<file path="src/rtl/pc_fetch_unit.sv">
// pc_fetch_unit
//   RV32I program counter with a valid/ready fetch port to instruction memory.
//   Resolves conditional branches and JAL/JALR jumps. A taken redirect that
//   arrives while a fetch request is stalled by memory is held until that
//   request is accepted. Misaligned taken targets are flagged and halt fetch.
//
// Ports
//   clock, reset            rising-edge clock, async active-low reset
//   Stall                   suppress new fetch requests (RUN only)
//   FetchReady              I-memory accepts FetchAddr this cycle
//   FetchValid, FetchAddr   fetch request and address (current PC)
//   BranchValid             branch/jump resolution presented this cycle
//   TestBranch, AlwaysBranch, AbsoluteBranch, PCBranchType
//                           branch kind, target mode and condition code
//   EQ, NE, LT, LTU, GE, GEU ALU compare flags
//   BranchPC, BranchAddr    resolving PC and offset/absolute target
//   Flush                   one-cycle pulse, discard younger instructions
//   MisalignErr, ErrAddr    sticky misaligned-target flag and captured target
//
// PCBranchType uses the RV32I funct3 encoding: BEQ=000 BNEQ=001 BLT=100
// BGE=101 BLTU=110 BGEU=111; 010 and 011 never take.

module pc_fetch_unit #(
   parameter int unsigned          DATA_W       = 32,
   parameter logic [DATA_W-1:0]    RESET_VECTOR = '0,
   parameter int unsigned          INSTR_BYTES  = 4
) (
   input  logic              clock,
   input  logic              reset,
   input  logic              Stall,
   input  logic              FetchReady,
   output logic              FetchValid,
   output logic [DATA_W-1:0] FetchAddr,
   input  logic              BranchValid,
   input  logic              TestBranch,
   input  logic              AlwaysBranch,
   input  logic              AbsoluteBranch,
   input  logic [2:0]        PCBranchType,
   input  logic              EQ,
   input  logic              NE,
   input  logic              LT,
   input  logic              LTU,
   input  logic              GE,
   input  logic              GEU,
   input  logic [DATA_W-1:0] BranchPC,
   input  logic [DATA_W-1:0] BranchAddr,
   output logic              Flush,
   output logic              MisalignErr,
   output logic [DATA_W-1:0] ErrAddr
);

   localparam logic [1:0] S_IDLE = 2'd0;
   localparam logic [1:0] S_RUN  = 2'd1;
   localparam logic [1:0] S_PEND = 2'd2;
   localparam logic [1:0] S_HALT = 2'd3;

   localparam logic [2:0] BR_BEQ  = 3'b000;
   localparam logic [2:0] BR_BNEQ = 3'b001;
   localparam logic [2:0] BR_BLT  = 3'b100;
   localparam logic [2:0] BR_BGE  = 3'b101;
   localparam logic [2:0] BR_BLTU = 3'b110;
   localparam logic [2:0] BR_BGEU = 3'b111;

   logic [1:0]        r_state;
   logic [DATA_W-1:0] r_pc;
   logic [DATA_W-1:0] r_tgt;
   logic              r_err;
   logic [DATA_W-1:0] r_err_addr;

   logic [1:0]        w_state_nxt;
   logic [DATA_W-1:0] w_pc_nxt;
   logic [DATA_W-1:0] w_tgt_nxt;
   logic              w_err_nxt;
   logic [DATA_W-1:0] w_err_addr_nxt;

   logic              w_cond;
   logic              w_taken;
   logic [DATA_W-1:0] w_target;
   logic              w_misalign;
   logic              w_accept;
   logic [DATA_W-1:0] w_pc_inc;

   always_comb begin
      case (PCBranchType)
         BR_BEQ:  w_cond = EQ;
         BR_BNEQ: w_cond = NE;
         BR_BLT:  w_cond = LT;
         BR_BGE:  w_cond = GE;
         BR_BLTU: w_cond = LTU;
         BR_BGEU: w_cond = GEU;
         default: w_cond = 1'b0;
      endcase
   end

   assign w_taken    = BranchValid & (AlwaysBranch | (TestBranch & w_cond));
   assign w_target   = AbsoluteBranch ? {BranchAddr[DATA_W-1:1], 1'b0}
                                      : BranchPC + BranchAddr;
   assign w_misalign = |w_target[1:0];
   assign w_pc_inc   = r_pc + DATA_W'(INSTR_BYTES);

   // PEND keeps the already-issued request alive regardless of Stall.
   assign FetchValid  = ((r_state == S_RUN) & ~Stall) | (r_state == S_PEND);
   assign w_accept    = FetchValid & FetchReady;
   assign FetchAddr   = r_pc;
   assign Flush       = (r_state == S_RUN) & w_taken;
   assign MisalignErr = r_err;
   assign ErrAddr     = r_err_addr;

   always_comb begin
      w_state_nxt    = r_state;
      w_pc_nxt       = r_pc;
      w_tgt_nxt      = r_tgt;
      w_err_nxt      = r_err;
      w_err_addr_nxt = r_err_addr;
      case (r_state)
         S_IDLE: w_state_nxt = S_RUN;
         S_RUN: begin
            if (w_taken) begin
               if (w_misalign) begin
                  w_err_nxt      = 1'b1;
                  w_err_addr_nxt = w_target;
                  w_state_nxt    = S_HALT;
               end else if (FetchValid & ~FetchReady) begin
                  // Address must stay put until memory takes it.
                  w_tgt_nxt   = w_target;
                  w_state_nxt = S_PEND;
               end else begin
                  w_pc_nxt = w_target;
               end
            end else if (w_accept) begin
               w_pc_nxt = w_pc_inc;
            end
         end
         S_PEND: begin
            if (FetchReady) begin
               w_pc_nxt    = r_tgt;
               w_state_nxt = S_RUN;
            end
         end
         default: ;
      endcase
   end

   always_ff @(posedge clock or negedge reset) begin
      if (!reset) begin
         r_state    <= S_IDLE;
         r_pc       <= RESET_VECTOR;
         r_tgt      <= '0;
         r_err      <= 1'b0;
         r_err_addr <= '0;
      end else begin
         r_state    <= w_state_nxt;
         r_pc       <= w_pc_nxt;
         r_tgt      <= w_tgt_nxt;
         r_err      <= w_err_nxt;
         r_err_addr <= w_err_addr_nxt;
      end
   end

endmodule

</file>
<file path="config.mk">
export PLATFORM = ihp-sg13g2
export DESIGN_NAME = pc_fetch_unit
export DESIGN_NICKNAME = d
export VERILOG_FILES = /design/src/rtl/pc_fetch_unit.sv
export SDC_FILE = /design/constraint.sdc
export NUM_CORES = 1
export LEC_CHECK = 0
export BUFFER_PORTS_ARGS = -buffer_cell sg13g2_buf_2
export CORE_ASPECT_RATIO = 0.9
export CORE_MARGIN = 25
export CORE_UTILIZATION = 30
export CTS_CLUSTER_DIAMETER = 200
export DETAILED_ROUTE_END_ITERATION = 12
export GPL_TIMING_DRIVEN = 1
export SLEW_MARGIN = 20
export SYNTH_ARGS = -nofsm -noshare
export SYNTH_HDL_FRONTEND = slang
export SYNTH_SLANG_ARGS = --single-unit
</file>
<file path="constraint.sdc">
create_clock -name clock -period 7.6 [get_ports clock]
set_input_delay 1.52 -clock clock [delete_from_list [all_inputs] [get_ports clock]]
set_output_delay 1.52 -clock clock [all_outputs]
set_load 0.03 [all_outputs]
</file>
==> metrics, run 1 <==
Bufs on Longest Clock Path 2; initial antenna violation count 0; number of remaining DRC errors 0; utilization after layout 35.5%; top routing layer used Metal5; Max FO, Critical Path 6; setup ws final 3.62 ns; CTS resizes 0; wire length on Metal2 16300 µm; dpl ws 3.58 ns; Yosys cell types 37; Hold Vio Cnt, Final 0; outcome finished, violations left; slowest CP cell mux4_1; startpoint types primary input; Metal4 routed WL 563 µm; delay-heaviest family, CP buffers and inverters; Worst-Skew Late Latency 0.30 ns; n_diodes 0; CP Launch Point PCBranchType[0]; Num CTS Buffers 17; max-fanout violation count 1; fmax 251 MHz; share of the synthesized area in the top cell type 37.7%; CP endpoint kind output pin; largest net degree at the start of global routing 17; Clock transition at path regs 0.03 ns; # fillers 2747; postcts setup bufs 0; clock sinks 99; RSZ-0062 raised after global routing no; Area Overhead vs Synth 15.7%; Hold Path Origin r_tgt[1]; Slew Limit Fails 0; first-pass GRT wire length 49900 µm; Syn Nets 1007; Final setup viols 0; Yosys reg bits 99; CP bufs+invs 3; most used cell, CP buf_2; H-tree levels 4; # rows 51; Synth Flop Type dfrbpq_1; Least-Margin Pin Slew 0.544 ns; DIE AREA 66100 µm²; core area 41900 µm²; vias in the first global route 6888; dpl hpwl 28100 µm; VDD IR max 1.59 mV; drt first pass iters 4; Port-buffer cells 147; GRT overflow 0; # IOs 148; final WL 33600 µm; Worst Path Required 6.08 ns; synth top area cells dfrbpq_1 (38%), o21ai_1 (6.8%), a21oi_1 (6.4%), xnor2_1 (6.3%), nor2_1 (5.8%); WL Metal3 16600 µm; Critical Path AT 2.46 ns; post-synthesis sequential area ratio 37.7%; fraction of layout cells with a size suffix above 1 16.2%; Mapped Area 12900 µm²; Die Wd 268 µm; die height 246 µm; Power Dens Cells 137 nW/µm²; CTS tree built; routability cong. 0.528; top cells by count, synth nor2_1 (103), dfrbpq_1 (99), o21ai_1 (97), a21oi_1 (90), nand2_1 (88); slowest cell delay on critical path 0.22 ns; final period utilization 52.4%; Rel. slew slack 78.3%; critical path cell sequence buf_2, mux4_1, nand2b_1, a21oi_1, o21ai_1, or2_1, inv_1, buf_2; Setup CP Type in2out; Initial Utilization 30.7%; Yosys warning count 1; clock period minus worst slack 3.98 ns; violations in the final reports max-fanout violations; Routed Antenna Nets 0; Hold Buf Count CTS 0; hold crit path type reg2reg; Yosys top cell by area dfrbpq_1; Fin Setup TNS 0 ns; Routed WL per cell 30.7 µm; nets@finish 1162; clk root buf buf_8; 1st-iter DRT viols 356; Max Clock Skew 0.0101 ns; Leak 1760 nW; Avg Synthesized Cell Area 13.9 µm²; num tapcells 0; max-cap viol count 0; FF-to-FF Start FetchAddr[2]; Total GRT Usage 6.64%; detailed-route via count 6930; Via density 6.35; most frequent cell after synthesis nor2_1; Post-Syn Instances 926
==> logic make-up (layout without fill, tap and decap cells) <==
logic type | count (synthesis) | after routing | synth area share [%]
AO/OA/AOI/OAI | 232 | 232 | 17.6
XOR/XNOR | 76 | 76 | 8.58
buffers and inverters | 115 | 281 | 6.42
flip-flops | 99 | 99 | 37.7
multiplexers | 26 | 26 | 3.83
AND/OR/NAND/NOR | 378 | 378 | 25.8
==> layer usage <==
metal	vias up	track usage, %
Metal1	3573	-
Metal2	3229	14.9
Metal4	4	0
Metal5	-	0
Metal3	124	11.9
==> final cells by class <==
cell class	instances	area (µm²)	area share, %
clock inverters	13	70.8	0.476
repair buffers	212	1810	12.1
multi-input cells	712	7180	48.3
flip-flops and latches	99	4850	32.6
clock buffers	17	749	5.04
inverters	39	212	1.43
==> worst register-to-register path: cells and delay by family, from the launching register on <==
kind,cells,stage delay (ns)
and+or+nand+nor,11,2.37
DFF,1,0.26
muxes,1,0.17
==> final timing paths <==
path	to	slack, ns	depth (start not counted)
max	Flush	3.62	8
min	r_tgt[1]	0.28	1
max reg2reg	FetchAddr[31]	4.68	12
min reg2reg	r_tgt[1]	0.28	1
max in group asynchronous	ErrAddr[17]	5.43	4
min in group asynchronous	FetchAddr[9]	1.47	1
==> placed cells by master, fill, tap and decap left out, types with 2 or more instances in the layout <==
| cell | synthesis | final |
|---|---|---|
| or4_1 | 4 | 4 |
| nor4_2 | 5 | 5 |
| xnor2_1 | 56 | 56 |
| a221oi_1 | 15 | 15 |
| a21o_1 | 14 | 14 |
| and2_1 | 30 | 30 |
| or3_1 | 4 | 4 |
| and2_2 | 2 | 2 |
| nor4_1 | 12 | 12 |
| or2_1 | 15 | 15 |
| or2_2 | 2 | 2 |
| nor2_1 | 103 | 103 |
| buf_2 | 8 | 147 |
| buf_16 | 0 | 16 |
| nand2_1 | 88 | 88 |
| nand2b_1 | 13 | 13 |
| nand4_1 | 14 | 14 |
| o21ai_1 | 97 | 97 |
| inv_1 | 39 | 52 |
| nand3b_1 | 3 | 3 |
| and4_1 | 2 | 2 |
| nor3_1 | 28 | 28 |
| mux2_1 | 25 | 25 |
| nor2b_1 | 3 | 3 |
| xor2_1 | 20 | 20 |
| nand3_1 | 35 | 35 |
| a22oi_1 | 16 | 16 |
| and3_1 | 11 | 11 |
| dfrbpq_1 | 99 | 99 |
| a21oi_1 | 90 | 90 |
| buf_1 | 64 | 65 |
==> stage by stage <==
stage,power [W],instances,area [µm²],hold WS (ns)
global placement,0.00156,1062,14000,0.267
finish,0.00204,1092,14900,0.276
CTS,0.00206,1092,14900,0.274
global route,0.00214,1092,14900,0.285
detailed placement,0.00157,1062,14000,0.267
floorplan,0.00133,926,12900,0.255
==> power by group <==
part | internal, W | switching [W]
Combinational | 0.000211 | 0.000355
Clock | 0.000320 | 0.000163
Sequential | 0.000901 | 0.0000858
Total | 0.00143 | 0.000603
==> flip-flops by register name, indices dropped and copies added (netlist names) <==
register	cells
FetchAddr	32
r_state	2
ErrAddr	32
r_tgt	32
MisalignErr	1
Power figures use the tool's default switching activity.
==> run 2, diff against run 1 <==
==> constraint.sdc (replaced) <==
create_clock -name clock -period 3.3 [get_ports clock]
set_input_delay 0.66 -clock clock [delete_from_list [all_inputs] [get_ports clock]]
set_output_delay 0.66 -clock clock [all_outputs]
set_load 0.03 [all_outputs]
==> run 2 against run 1 <==
Net effect: the flow still finishes with violations (max-fanout violations); final area rose by 0.48%; register-to-register slack got worse by 4.3 ns; clock skew down 0.0028 ns; cell count is 0.82% higher; die area unchanged; core utilization increased by 0.17 points; combinational power grew 130%; non-clock buffer count grew 9; critical path depth grew 4; sequential cell count is the same.
==> metrics, run 2 (synthesis results as in run 1) <==
H-tree levels 4 (unchanged); critical path cell sequence nand4_1, nor4_2, nand4_1, nor4_2, nand4_1, nor4_2, and4_2, nand4_1, mux2_1, nor3_2, or4_1, nor3_1; most frequent cells in the layout buf_2 (150), nor2_1 (103), dfrbpq_1 (99); Least-Margin Pin Slew 0.510 ns (-0.0346 ns); Fin Setup TNS 0 ns (unchanged); Internal 0.00330 W (+130%); CTS tree built; Worst-Skew Late Latency 0.31 ns (about the same); Routed Antenna Nets 0 (unchanged); Area Overhead vs Synth 16.2%; clock period minus worst slack 2.91 ns; startpoint types register; FF-to-FF Start FetchAddr[2]; CP endpoint kind register; Initial Utilization 30.7% (unchanged); dpl hpwl 28000 µm (-0.13%); # rows 51 (unchanged); detailed-route via count 7000 (+1.0%); Port-buffer cells 147 (unchanged); initial antenna violation count 0 (unchanged); nets@finish 1171 (+0.77%); core area 41900 µm² (unchanged); Clock transition at path regs 0.03 ns (about the same); RSZ-0062 raised after global routing no; most common cell after layout, fill and taps aside buf_2; fmax 343 MHz; clock sinks 99 (unchanged); Worst Hold Depth 1 (unchanged); max-fanout violation count 1 (unchanged); fraction of layout cells with a size suffix above 1 16.3% (+0.14 points); Rel. slew slack 79.7% (+1.4 points); max-cap viol count 0 (unchanged); outcome finished, violations left; final period utilization 88.2%; routability cong. 0.527 (-0.13%); sw frac 29.6% (about the same); Setup CP Type reg2reg; slowest cell delay on critical path 0.31 ns (+0.09 ns); clk root buf buf_8; Critical Path AT 3.08 ns (+0.62 ns); Power Dens Cells 314 nW/µm² (+130%); Leak 1750 nW (-0.50%); Worst Path Required 3.47 ns (-2.61 ns); Hold Path Origin r_tgt[0]; Hold Path Sink r_tgt[0]; final WL 33400 µm (-0.63%); largest net degree at the start of global routing 17 (unchanged); most used cell, CP nand4_1; Final setup viols 0 (unchanged); number of remaining DRC errors 0 (unchanged); Bufs on Longest Clock Path 2 (unchanged); Net Sw Power 0.00139 W (+130%); Min Hold Slack 0.274 ns (-0.00277 ns); drt first pass iters 4 (unchanged); Via density 6.36 (+0.18%); VDD IR max 3.94 mV (+150%); Max Clock Skew 0.00724 ns (-0.00282 ns); CTS resizes 0 (unchanged); vias in the first global route 6952 (+0.93%); Seq pwr share 48.4% (about the same); postcts setup bufs 0 (unchanged); first-pass GRT wire length 49400 µm (-0.91%); DIE AREA 66100 µm² (unchanged); slowest CP cell nand4_1; Worst R2R Setup Slack 0.39 ns (-4.29 ns); Slew Limit Fails 0 (unchanged); die height 246 µm (unchanged); Die Wd 268 µm (unchanged); Routed WL per cell 30.3 µm (-1.4%); cell count of the worst reg-to-reg path 12 (unchanged); num tapcells 0 (unchanged); Worst R2R End FetchAddr[31]; 1st-iter DRT viols 349 (-2.0%); violations in the final reports max-fanout violations; Total GRT Usage 6.60% (-0.046 points); n_diodes 0 (unchanged); Hold Buf Count CTS 0 (unchanged); Comb pwr share 27.9% (about the same); GRT overflow 0 (unchanged); Hold Vio Cnt, Final 0 (unchanged); Max FO, Critical Path 7 (+1); # IOs 148 (unchanged); hold crit path type reg2reg; Num CTS Buffers 17 (unchanged); Clk network pwr share 23.7% (about the same)
[run 2: changes by cell type in the layout (fill, tap and decap cells not counted)]
cell,before,now
buf_1,65,71
buf_2,147,150
[run 2: power by group through the flow]
stage	clock (W)	combinational, W	sequential (W)
2_1_floorplan	0	0.000560	0.00251
3_3_place_gp	0	0.00132	0.00228
3_5_place_dp	0	0.00133	0.00228
4_1_cts	0.00112	0.00134	0.00227
5_1_grt	0.00118	0.00144	0.00231
6_report	0.00111	0.00131	0.00227
[run 2: area by class of cell]
type | count | area, µm²
clock buffer | 17 | 749
sequential | 99 | 4850
clock inverter | 13 | 70.8
timing repair buffer | 221 | 1880
multi-input combinational | 712 | 7180
inverter | 39 | 212
fill | 2760 | 27000
[run 2: through the flow]
step	utilization, %	setup WS, ns	power, W	instance area [µm²]	std cells
floorplan	-	0.624	0.00307	12900	926
global placement	33.7	0.282	0.00360	14100	1071
detailed placement	33.7	0.175	0.00361	14100	1071
CTS	35.6	0.411	0.00473	14900	1101
global route	35.6	0.131	0.00493	14900	1101
finish	35.6	0.388	0.00469	14900	1101
[run 2: worst max path at each step]
stage	from	to	slack, ns	depth (start not counted)
2_1_floorplan	BranchPC[5]	ErrAddr[30]	0.62	15
3_3_place_gp	BranchAddr[0]	FetchAddr[31]	0.28	14
3_5_place_dp	BranchAddr[0]	FetchAddr[31]	0.18	14
4_1_cts	FetchAddr[2]	FetchAddr[31]	0.41	12
5_1_grt	FetchAddr[2]	FetchAddr[31]	0.13	12
6_report	FetchAddr[2]	FetchAddr[31]	0.39	12
[run 2: routing by layer]
metal	track usage [%]	vias up	wire, µm
Metal5	0	-	16
Metal1	-	3594	-
Metal2	15.1	3255	16400
Metal4	0.0906	2	739
Metal3	11.6	149	16200
[run 2: worst max-delay path: cells and delay by family (launching register included)]
kind | cells | cell delay (ns)
AND/OR/NAND/NOR | 11 | 2.34
flip-flops | 1 | 0.27
multiplexers | 1 | 0.17
==> run 3, diff against run 2 <==
--- a/config.mk
+++ b/config.mk
@@ -7,11 +7,12 @@
 export LEC_CHECK = 0
 export BUFFER_PORTS_ARGS = -buffer_cell sg13g2_buf_2
 export CORE_ASPECT_RATIO = 0.9
-export CORE_MARGIN = 25
-export CORE_UTILIZATION = 30
+export CORE_UTILIZATION = 50
 export CTS_CLUSTER_DIAMETER = 200
 export DETAILED_ROUTE_END_ITERATION = 12
 export GPL_TIMING_DRIVEN = 1
+export PLACE_DENSITY = 0.76
+export REMOVE_ABC_BUFFERS = 1
 export SLEW_MARGIN = 20
 export SYNTH_ARGS = -nofsm -noshare
 export SYNTH_HDL_FRONTEND = slang
==> run 3 against run 2 <==
Net effect: the run still ends with max-fanout violations unresolved; clock power hardly changed; via count is 2.0% lower; fmax is 1.5% lower; worst setup slack worse by 0.044 ns; global-route usage is 3.5 points higher; sequential power hardly changed; critical path type unchanged; largest cell class unchanged.
==> metrics, run 3 (synthesis results as in run 1) <==
# rows 39 (-24%); Least-Margin Pin Slew 0.527 ns (+0.0170 ns); most frequent cells in the layout buf_2 (149), nor2_1 (103), dfrbpq_1 (99); clk root buf buf_8; hold crit path type reg2reg; Comb pwr share 27.2% (-0.7 points); Via density 6.23 (-2.1%); Seq pwr share 48.7% (+0.3 points); CTS tree built; Max Clock Skew 0.0114 ns (+0.00421 ns); FF-to-FF Start FetchAddr[2]; fmax 338 MHz (-1.5%); RSZ-0062 raised after global routing no; Worst Path Required 3.47 ns (about the same); Clk network pwr share 24.1% (+0.4 points); GRT overflow 0 (unchanged); Routed Antenna Nets 0 (unchanged); max-cap viol count 0 (unchanged); outcome finished, violations left; CTS resizes 0 (unchanged); H-tree levels 4 (unchanged); Final setup viols 0 (unchanged); Post-Layout Cell Count 1102 (+0.091%); Hold Path Origin r_tgt[1]; Setup CP Type reg2reg; max-fanout violation count 1 (unchanged); startpoint types register; Routed WL per cell 26.2 µm (-14%); Port-buffer cells 147 (unchanged); DIE AREA 38200 µm² (-42%); # IOs 148 (unchanged); postcts setup bufs 0 (unchanged); final period utilization 89.6% (+1.3 points); violations in the final reports max-fanout violations; Critical Path AT 3.13 ns (+0.05 ns); Rel. slew slack 79.0% (-0.68 points); CP Launch Point FetchAddr[2]; nets@finish 1172 (+0.085%); clock sinks 99 (unchanged); setup ws final 0.344 ns (-0.0439 ns); Hold Vio Cnt, Final 0 (unchanged); Power Dens Cells 310 nW/µm² (-1.4%); Total GRT Usage 10.1% (+3.5 points); Num CTS Buffers 17 (unchanged); Area Overhead vs Synth 16.2% (about the same); VDD IR max 3.59 mV (-8.9%); Worst-Skew Late Latency 0.30 ns (about the same); most common cell after layout, fill and taps aside buf_2; 1st-iter DRT viols 342 (-2.0%); die height 187 µm (-24%); Slew Limit Fails 0 (unchanged); drt first pass iters 4 (unchanged); routability cong. 0.517 (-1.8%); initial antenna violation count 0 (unchanged); dpl ws 0.138 ns (-0.0375 ns); sw frac 28.7% (-0.94 points); Die Wd 204 µm (-24%); Net Sw Power 0.00133 W (-4.5%); vias in the first global route 6859 (-1.3%); Internal 0.00330 W (about the same); CP endpoint kind register; Clock transition at path regs 0.03 ns (about the same); n_diodes 0 (unchanged); Leak 703 nW (-60%); Hold Buf Count CTS 0 (unchanged); first-pass GRT wire length 44900 µm (-9.1%); clock period minus worst slack 2.96 ns (+0.0439 ns); number of remaining DRC errors 0 (unchanged); Placed Cells 1072 (+0.093%); Bufs on Longest Clock Path 2 (unchanged); final WL 28900 µm (-13%); core area 24800 µm² (-41%); Initial Utilization 51.7% (+21 points); dpl hpwl 23200 µm (-17%); fraction of layout cells with a size suffix above 1 16.2% (-0.11 points); num tapcells 0 (unchanged); largest net degree at the start of global routing 17 (unchanged); detailed-route via count 6861 (-2.0%); # fillers 1355 (-51%); Max FO, Critical Path 7 (unchanged)
-- run 3: cell types whose count changed in the layout (fill, tap and decap cells not counted), sizes merged --
cell	delta
buf	+1
-- run 3: stage by stage --
| step | instance area, µm² | total power, W | hold slack (ns) | setup TNS (ns) | util (%) |
|---|---|---|---|---|---|
| global placement | 14100 | 0.00350 | 0.264 | 0 | 56.9 |
| floorplan | 12200 | 0.00302 | 0.255 | -3.81 | - |
| detailed placement | 14100 | 0.00353 | 0.265 | 0 | 56.9 |
| finish | 14900 | 0.00463 | 0.280 | 0 | 60.2 |
| global route | 14900 | 0.00484 | 0.290 | 0 | 60.2 |
| CTS | 14900 | 0.00465 | 0.276 | 0 | 60.2 |
-- run 3: path summary, 6_finish.rpt --
check	endpoint	slack (ns)	cells past startpoint
min in group asynchronous	ErrAddr[3]	0.57	1
worst max-delay path	FetchAddr[31]	0.34	12
worst min-delay path	r_tgt[1]	0.28	1
worst max register to register	FetchAddr[31]	0.34	12
worst min register to register	r_tgt[1]	0.28	1
max in group asynchronous	ErrAddr[24]	1.91	4
-- run 3: final cells by class --
type	count	area, µm²	share of cell area (%)
multi-input combinational	712	7180	48.0
clock inverter	13	70.8	0.474
clock buffer	17	749	5.02
inverter	39	212	1.42
timing repair buffer	222	1880	12.6
sequential	99	4850	32.5
-- run 3: metal layers --
layer | vias to the layer above | GRT usage [%] | wire, µm
Metal1 | 3591 | - | -
Metal2 | 3129 | 25.4 | 15200
Metal3 | 141 | 16.2 | 13000
Metal4 | 0 | 0 | 665
Metal5 | - | 0 | 0
-- run 3: worst max-delay path: stages (launching register included) --
cell      delay [ns]
dfrbpq_1        0.25
nand4_1         0.29
nor4_2          0.26
nand4_1         0.33
nor4_2          0.28
nand4_1         0.24
nor4_2          0.27
and4_2          0.26
nand4_1         0.13
mux2_1          0.17
nor3_2          0.03
or4_1           0.21
nor3_1          0.09
-- run 3: power groups by stage --
| stage | Sequential (W) | Clock [W] | Combinational [W] |
|---|---|---|---|
| detailed placement | 0.00227 | 0 | 0.00126 |
| floorplan | 0.00251 | 0 | 0.000511 |
| global route | 0.00228 | 0.00118 | 0.00137 |
| global placement | 0.00226 | 0 | 0.00124 |
| finish | 0.00225 | 0.00112 | 0.00126 |
| CTS | 0.00226 | 0.00113 | 0.00127 |
